$ cat src/rtl/hazard_unit.sv
// Pipeline hazard unit: forwarding selects, load-use/branch stalls, and a multi-cycle mult/div stall FSM.
// Optional stall/flush performance counters are enabled by defining HAZARD_PERF_EN.
module hazard_unit #(
    parameter int unsigned MULT_CYCLES = 4,
    parameter int unsigned DIV_CYCLES  = 32
) (
    input  logic        clk,
    input  logic        reset,
    input  logic [4:0]  rs_D,
    input  logic [4:0]  rt_D,
    input  logic [4:0]  rs_E,
    input  logic [4:0]  rt_E,
    input  logic [4:0]  writereg_E,
    input  logic [4:0]  writereg_M,
    input  logic [4:0]  writereg_W,
    input  logic        regwrite_E,
    input  logic        regwrite_M,
    input  logic        regwrite_W,
    input  logic        memtoreg_E,
    input  logic        memtoreg_M,
    input  logic        branch_D,
    input  logic        jump_D,
    input  logic        pcsrc_D,
    input  logic        mdstart_E,
    input  logic        mdop_E,
    output logic        stall_F,
    output logic        stall_D,
    output logic        stall_E,
    output logic        flush_D,
    output logic        flush_E,
    output logic        forwardA_D,
    output logic        forwardB_D,
    output logic [1:0]  forwardA_E,
    output logic [1:0]  forwardB_E,
    output logic        md_busy,
    output logic        md_done,
    output logic [15:0] perf_stall_cnt,
    output logic [15:0] perf_flush_cnt
);

    typedef enum logic {IDLE = 1'b0, MD_BUSY = 1'b1} state_t;

    // The first stall cycle is spent in IDLE, so the counter covers the remaining N-1.
    localparam logic [7:0] MULT_LOAD = 8'(MULT_CYCLES - 1);
    localparam logic [7:0] DIV_LOAD  = 8'(DIV_CYCLES - 1);

    state_t     state_q, state_d;
    logic [7:0] cnt_q, cnt_d;
    logic       md_done_q, md_done_d;
    logic       mdstall, lwstall, brstall, hzstall;

    always_comb begin
        forwardA_E = 2'b00;
        if (rs_E != 5'd0 && regwrite_M && writereg_M == rs_E)      forwardA_E = 2'b10;
        else if (rs_E != 5'd0 && regwrite_W && writereg_W == rs_E) forwardA_E = 2'b01;
        forwardB_E = 2'b00;
        if (rt_E != 5'd0 && regwrite_M && writereg_M == rt_E)      forwardB_E = 2'b10;
        else if (rt_E != 5'd0 && regwrite_W && writereg_W == rt_E) forwardB_E = 2'b01;
    end

    assign forwardA_D = (rs_D != 5'd0) && regwrite_M && (writereg_M == rs_D);
    assign forwardB_D = (rt_D != 5'd0) && regwrite_M && (writereg_M == rt_D);

    assign lwstall = memtoreg_E && (rt_E != 5'd0) && ((rt_E == rs_D) || (rt_E == rt_D));
    assign brstall = branch_D &&
        ((regwrite_E && (writereg_E != 5'd0) && ((writereg_E == rs_D) || (writereg_E == rt_D))) ||
         (memtoreg_M && (writereg_M != 5'd0) && ((writereg_M == rs_D) || (writereg_M == rt_D))));
    assign hzstall = lwstall | brstall;

    always_comb begin
        state_d   = state_q;
        cnt_d     = cnt_q;
        md_done_d = 1'b0;
        mdstall   = 1'b0;
        case (state_q)
            IDLE: begin
                // md_done cycle: the finished op is still in Execute and must not relaunch.
                if (mdstart_E && !md_done_q) begin
                    mdstall = 1'b1;
                    state_d = MD_BUSY;
                    cnt_d   = mdop_E ? DIV_LOAD : MULT_LOAD;
                end
            end
            MD_BUSY: begin
                mdstall = 1'b1;
                if (cnt_q == 8'd1) begin
                    state_d   = IDLE;
                    cnt_d     = 8'd0;
                    md_done_d = 1'b1;
                end else begin
                    cnt_d = cnt_q - 8'd1;
                end
            end
            default: state_d = IDLE;
        endcase
    end

    always_ff @(posedge clk or negedge reset) begin
        if (!reset) begin
            state_q   <= IDLE;
            cnt_q     <= 8'd0;
            md_done_q <= 1'b0;
        end else begin
            state_q   <= state_d;
            cnt_q     <= cnt_d;
            md_done_q <= md_done_d;
        end
    end

    assign md_busy = (state_q == MD_BUSY);
    assign md_done = md_done_q;

    assign stall_F = mdstall | hzstall;
    assign stall_D = mdstall | hzstall;
    assign stall_E = mdstall;
    assign flush_E = !mdstall && hzstall;
    assign flush_D = !mdstall && (pcsrc_D || jump_D) && !hzstall;

`ifdef HAZARD_PERF_EN
    logic [15:0] perf_stall_q, perf_stall_d;
    logic [15:0] perf_flush_q, perf_flush_d;

    always_comb begin
        perf_stall_d = perf_stall_q;
        perf_flush_d = perf_flush_q;
        if (stall_F && perf_stall_q != 16'hFFFF)               perf_stall_d = perf_stall_q + 16'd1;
        if ((flush_D || flush_E) && perf_flush_q != 16'hFFFF)  perf_flush_d = perf_flush_q + 16'd1;
    end

    always_ff @(posedge clk or negedge reset) begin
        if (!reset) begin
            perf_stall_q <= 16'd0;
            perf_flush_q <= 16'd0;
        end else begin
            perf_stall_q <= perf_stall_d;
            perf_flush_q <= perf_flush_d;
        end
    end

    assign perf_stall_cnt = perf_stall_q;
    assign perf_flush_cnt = perf_flush_q;
`else
    assign perf_stall_cnt = 16'd0;
    assign perf_flush_cnt = 16'd0;
`endif

endmodule

$ cat config.mk
export PLATFORM = ihp-sg13g2
export DESIGN_NAME = hazard_unit
export DESIGN_NICKNAME = d
export VERILOG_FILES = /design/src/rtl/hazard_unit.sv
export SDC_FILE = /design/constraint.sdc
export NUM_CORES = 1
export LEC_CHECK = 0
export BUFFER_PORTS_ARGS = -buffer_cell sg13g2_buf_4
export CAP_MARGIN = 20
export CORE_MARGIN = 25
export CORE_UTILIZATION = 38
export DETAILED_ROUTE_END_ITERATION = 12
export MAX_ROUTING_LAYER = Metal4
export PLACE_DENSITY = 0.66
export REMOVE_ABC_BUFFERS = 1
export SLEW_MARGIN = 20
export SYNTH_ARGS = -nofsm -noshare
export SYNTH_HDL_FRONTEND = slang
export SYNTH_SLANG_ARGS = --single-unit
$ cat constraint.sdc
create_clock -name clk -period 1.7 [get_ports clk]
set_clock_uncertainty 0.05 [all_clocks]
set_input_delay 0.17 -clock clk [delete_from_list [all_inputs] [get_ports clk]]
set_output_delay 0.17 -clock clk [all_outputs]
set_load 0.005 [all_outputs]
* Yosys cells after proc, flatten, opt, wreduce, memory -nomap -nowiden
Index checks and enable logic that the tools add are counted.
** Storage, ports and cells
- Register bits after elaboration :: 10
- Bits in latches :: 0
- RAM bits :: 0
- Memory bits (read-only) :: 0
- Input bits :: 47
- Output and inout port bits :: 45
- Logic and storage cells :: 70
- Memories kept :: 0
** Cells by class
- Add/sub/neg operators :: 1
- Multipliers :: 0
- Div/mod/pow operators :: 0
- $lt $le $gt $ge :: 0
- Equal/unequal tests :: 12
- Shift operators :: 0
- Muxes and demuxes :: 14
- Bitwise operators :: 3
- Reductions and logical operators :: 37
** Operators by type and width (number)
- $eq A5 B5 Y1 :: 10
- $reduce_bool A5 Y1 :: 6
- $logic_and A1 B1 Y1 :: 23
- $mux W8 :: 2
- $pmux W8 S2 :: 1
- $eq A8 B1 Y1 const B :: 1
- $sub A8 B1 Y8 const B :: 1
- $mux W1 :: 6
- $logic_or A1 B1 Y1 :: 5
- $mux W5 :: 1
- $mux W2 :: 2
- $pmux W1 S2 :: 2
- $logic_not A1 Y1 :: 3
- $ne A2 B2 Y1 const B :: 1
- $or A1 B1 Y1 :: 2
- $not A1 Y1 :: 1

* Logic depth before layout (Yosys ltp)
- Word-level depth :: 8
- Depth in mapped cells :: 6

* Worst setup path after synthesis
No wires, ideal clock.
- Path kind :: input -> output
- Start point :: in rt_E[0]
- End point :: out stall_F
- Arrival time :: 803 ps
- Slack :: 677 ps
- Stages :: 6
- Cells stage by stage :: nor4_2 -> nor2b_2 -> nand2b_1 -> o21ai_1 -> or3_1 -> buf_1
** Between the ends
- Word-level cells in the longest chain between the ends :: 5
- Elaborated cells between the ends (all ways) :: 8
- Those cells by class :: eq/ne: 2; bitwise: 2; reduce/logical: 4
** Ends and longest elaborated chain
- start: declaration :: RTL line 12 : input logic [4:0] rt_E,
- $eq A5 B5 Y1 or $reduce_bool A5 Y1 (tied branches) :: RTL line 64 : assign lwstall = memtoreg_E && (rt_E != 5'd0) && ((rt_E == rs_D) || (rt_E == rt_D));
- $logic_or A1 B1 Y1 or $logic_and A1 B1 Y1 (tied branches) :: RTL line 64
- $logic_and A1 B1 Y1 (*) :: RTL line 64
- $or A1 B1 Y1 (*) :: RTL line 68 : assign hzstall = lwstall | brstall;
- $or A1 B1 Y1 (*)
- end: declaration :: RTL line 26 : output logic stall_F,
Every way passes the cells marked *; elsewhere a longest branch is shown, timed or not.

* Final worst setup path
- Start point :: reg md_done_q, in the netlist md_done
- End point :: out flush_E
** Between the ends
- Word-level cells in the longest chain between the ends :: 6
** Ends and longest elaborated chain
- start: declaration :: RTL line 49 : logic md_done_q, md_done_d;
- start signal: assignment :: RTL line 106 : md_done_q <= md_done_d;
- $logic_not A1 Y1 :: RTL line 78 : if (mdstart_E && !md_done_q) begin
- $logic_and A1 B1 Y1 :: RTL line 78
- $mux W1 :: RTL line 78
- $pmux W1 S2 :: RTL line 75 : case (state_q)
- $logic_not A1 Y1 :: RTL line 116 : assign flush_E = !mdstall && hzstall;
- $logic_and A1 B1 Y1 :: RTL line 116
- end: declaration :: RTL line 30 : output logic flush_E,
Every way passes these cells.

==> flow_metrics.tcl <==
set metrics [dict create \
    status "finished clean" \
    swShare_pct 27.7 \
    ctsHtreeMaxLevel 1 \
    p_per_area_nw_per_um2 303 \
    reg2reg_to "cnt_q[7]" \
    seq_area_um2 490 \
    reg2reg_depth 5 \
    diodes 0 \
    die_x_um 130 \
    fp.dieArea_um2 16800 \
    ys_ff_latch 10 \
    ys_seq_area_share_pct 20.3 \
    yosys_warnings 1 \
    drtIter0Drc 80 \
    cts_buffer_depth 2 \
    startpoint_type "flip-flop" \
    fillers 356 \
    cts_resized 0 \
    worstMarginPinSlew_ns 0.215 \
    grt_start_max_net_pins 8 \
    cts_setup_buffers 0 \
    via_count 1302 \
    cp-endpoint "flush_E" \
    reg2reg_slack_ns 0.68 \
    fp.dieH_um 130 \
    hold_viol 0 \
    p_switching_mw 0.276 \
    synth_top_cell_by_area "xor2_1" \
    cap_violations 0 \
    nWellTaps 0 \
    slew_viol_final 0 \
    max_freq_mhz 787 \
    placed_cell_area_um2 3250 \
    cts_root_buf "buf_4" \
    min_path_type "in2async" \
    synthDistinctLibCells 30 \
    vias_per_cell 5.19 \
    io_buffers 59 \
    min_period_ns 1.27 \
    grt_overflow_total 0 \
    p_total_mw 0.997 \
    rsz0062_at_grt "no" \
    areaGrowthSynthToFinish_pct 36.7 \
    wirelength_um 6810 \
    cts_hold_buf 0 \
    syn_inst 190 \
    netlist_area_um2 2410 \
    cts_tree "built" \
    clkPwrFrac_pct 11.1 \
    tns_ns 0 \
    drive_above_1_share_pct 27.9 \
    multiInputGateArea_um2 1630 \
    core_um2 5950 \
    reg2reg_from "cnt_q[0]" \
    power_frac_comb_pct 37.6 \
    place_congestion 0.687 \
    drv_fanout 0 \
    startpoint "md_done" \
    synth_top_area_share_pct 20.5 \
    pwr-share-seq_pct 51.3 \
    finalSetupViolations 0 \
    drc 0 \
    grt_pass1_wl_um 10000 \
    layout_commonest_cell "buf_4" \
    clock_latency_ns 0.17 \
    row_count 20 \
    crit_path_end_kind "output pin" \
    whs_ns 0.146 \
    arrival_ns 1.05 \
    p_int_mw 0.721 \
    synth_area_leaders "xor2_1 (20%), dfrbpq_1 (20%), buf_1 (9.9%)" \
    p_leak_nw 185 \
    crit_type "reg2out" \
    routedWlPerCell_um 27.1 \
    cts_made_buffers 3 \
    num-nets-final 300 \
    peakVddDrop_mv 2.89 \
    dr.pass1.iters 4 \
    clk_pin_slew_worst_paths_ns 0.04 \
    mostFrequentLayoutCells "buf_4 (62), xor2_1 (34), tielo (32)" \
    grt_pass1_vias 1414 \
    fin_area_um2 3290 \
    antenna_found_initial 0 \
    drtAntennaViolNets 0 \
    syn_avg_cell_area_um2 12.7 \
    start_util_pct 40.5 \
    clock-sinks 10 \
    io-pin-count 92 \
    cp_max_fo 6 \
    crit_required_ns 1.48 \
    finish.utilization_pct 55.4 \
    hpwl_um 6100 \
    fin_crit_sh_pct 74.8 \
    grt_usage_pct 7.38 \
    maxSlewHeadroom_pct 91.4 \
]
==> state kept, by name, indices dropped and copies added (netlist names) <==
| name | count |
|---|---|
| cnt_q | 8 |
| md_busy | 1 |
| md_done | 1 |
==> cells in the mapped netlist <==
master,instances
or2_1,1
nand3_1,3
mux2_1,1
nor3_1,7
xor2_1,34
nand4_1,5
and3_1,1
nand2b_2,1
dfrbpq_1,10
nor4_2,2
a21oi_1,7
a21o_1,1
buf_1,33
nand2_1,7
and4_1,3
or3_1,2
xnor2_1,16
a22oi_1,3
buf_4,1
inv_1,5
nor2b_1,3
nand3b_1,2
nor2_1,13
nor2_2,3
nand2b_1,6
nor4_1,10
or3_2,1
o21ai_1,7
nor2b_2,1
tielo,1
==> through the flow <==
stage	setup slack, ns	std cells
2_1_floorplan	0.743	187
5_1_grt	0.334	251
3_5_place_dp	0.465	248
6_report	0.429	251
4_1_cts	0.407	251
3_3_place_gp	0.476	248
==> layer usage <==
metal / up-vias / global-route usage (%) / routed length [µm]
Metal1: 710 / - / -
Metal2: 578 / 13.3 / 3720
Metal3: 14 / 8.42 / 3030
Metal4: 0 / 0.133 / 65
Metal5: - / - / 0
==> logic make-up (layout without fill, tap and decap cells) <==
kind of cell / after synthesis / in the layout / share of synthesized area [%]
AO/OA/AOI/OAI: 18 / 18 / 7.15
other: 1 / 32 / 0.301
multiplexers: 1 / 1 / 0.753
AND/OR/NAND/NOR: 71 / 71 / 29.7
flip-flops: 10 / 10 / 20.3
XOR/XNOR: 50 / 50 / 30.1
buffers and inverters: 39 / 69 / 11.7
==> power groups by stage <==
stage               clock, mW  combinational (mW)  sequential (mW)
floorplan                   0               0.222            0.503
global placement            0               0.370            0.515
finish                  0.111               0.375            0.512
global route            0.123               0.421            0.522
detailed placement          0               0.364            0.518
CTS                     0.112               0.373            0.512
==> critical path: stages (launching register included) <==
cell and delay [ns]:
dfrbpq_1 0.19, nor2b_1 0.07, nor2_2 0.14, inv_1 0.14
or3_2 0.20, nand3_1 0.05, buf_4 0.10
==> final cells by class <==
type / instances / share of cell area (%)
clock buffers: 3 / 1.32
repair buffers: 61 / 26.4
tie cells: 32 / 7.05
inverters: 5 / 0.826
flip-flops and latches: 10 / 14.9
multi-input cells: 140 / 49.5
==> how the worst min path moves through the flow <==
stage             start        to  slack, ns  cells past startpoint
2_1_floorplan     reset  cnt_q[0]       0.22                      0
3_3_place_gp   cnt_q[2]  cnt_q[2]       0.26                      2
3_5_place_dp   cnt_q[6]  cnt_q[6]       0.26                      2
4_1_cts           reset  cnt_q[1]       0.14                      1
5_1_grt           reset  cnt_q[1]       0.14                      1
6_report          reset   md_done       0.15                      1
Note: power is estimated with default switching activity, not from simulation.
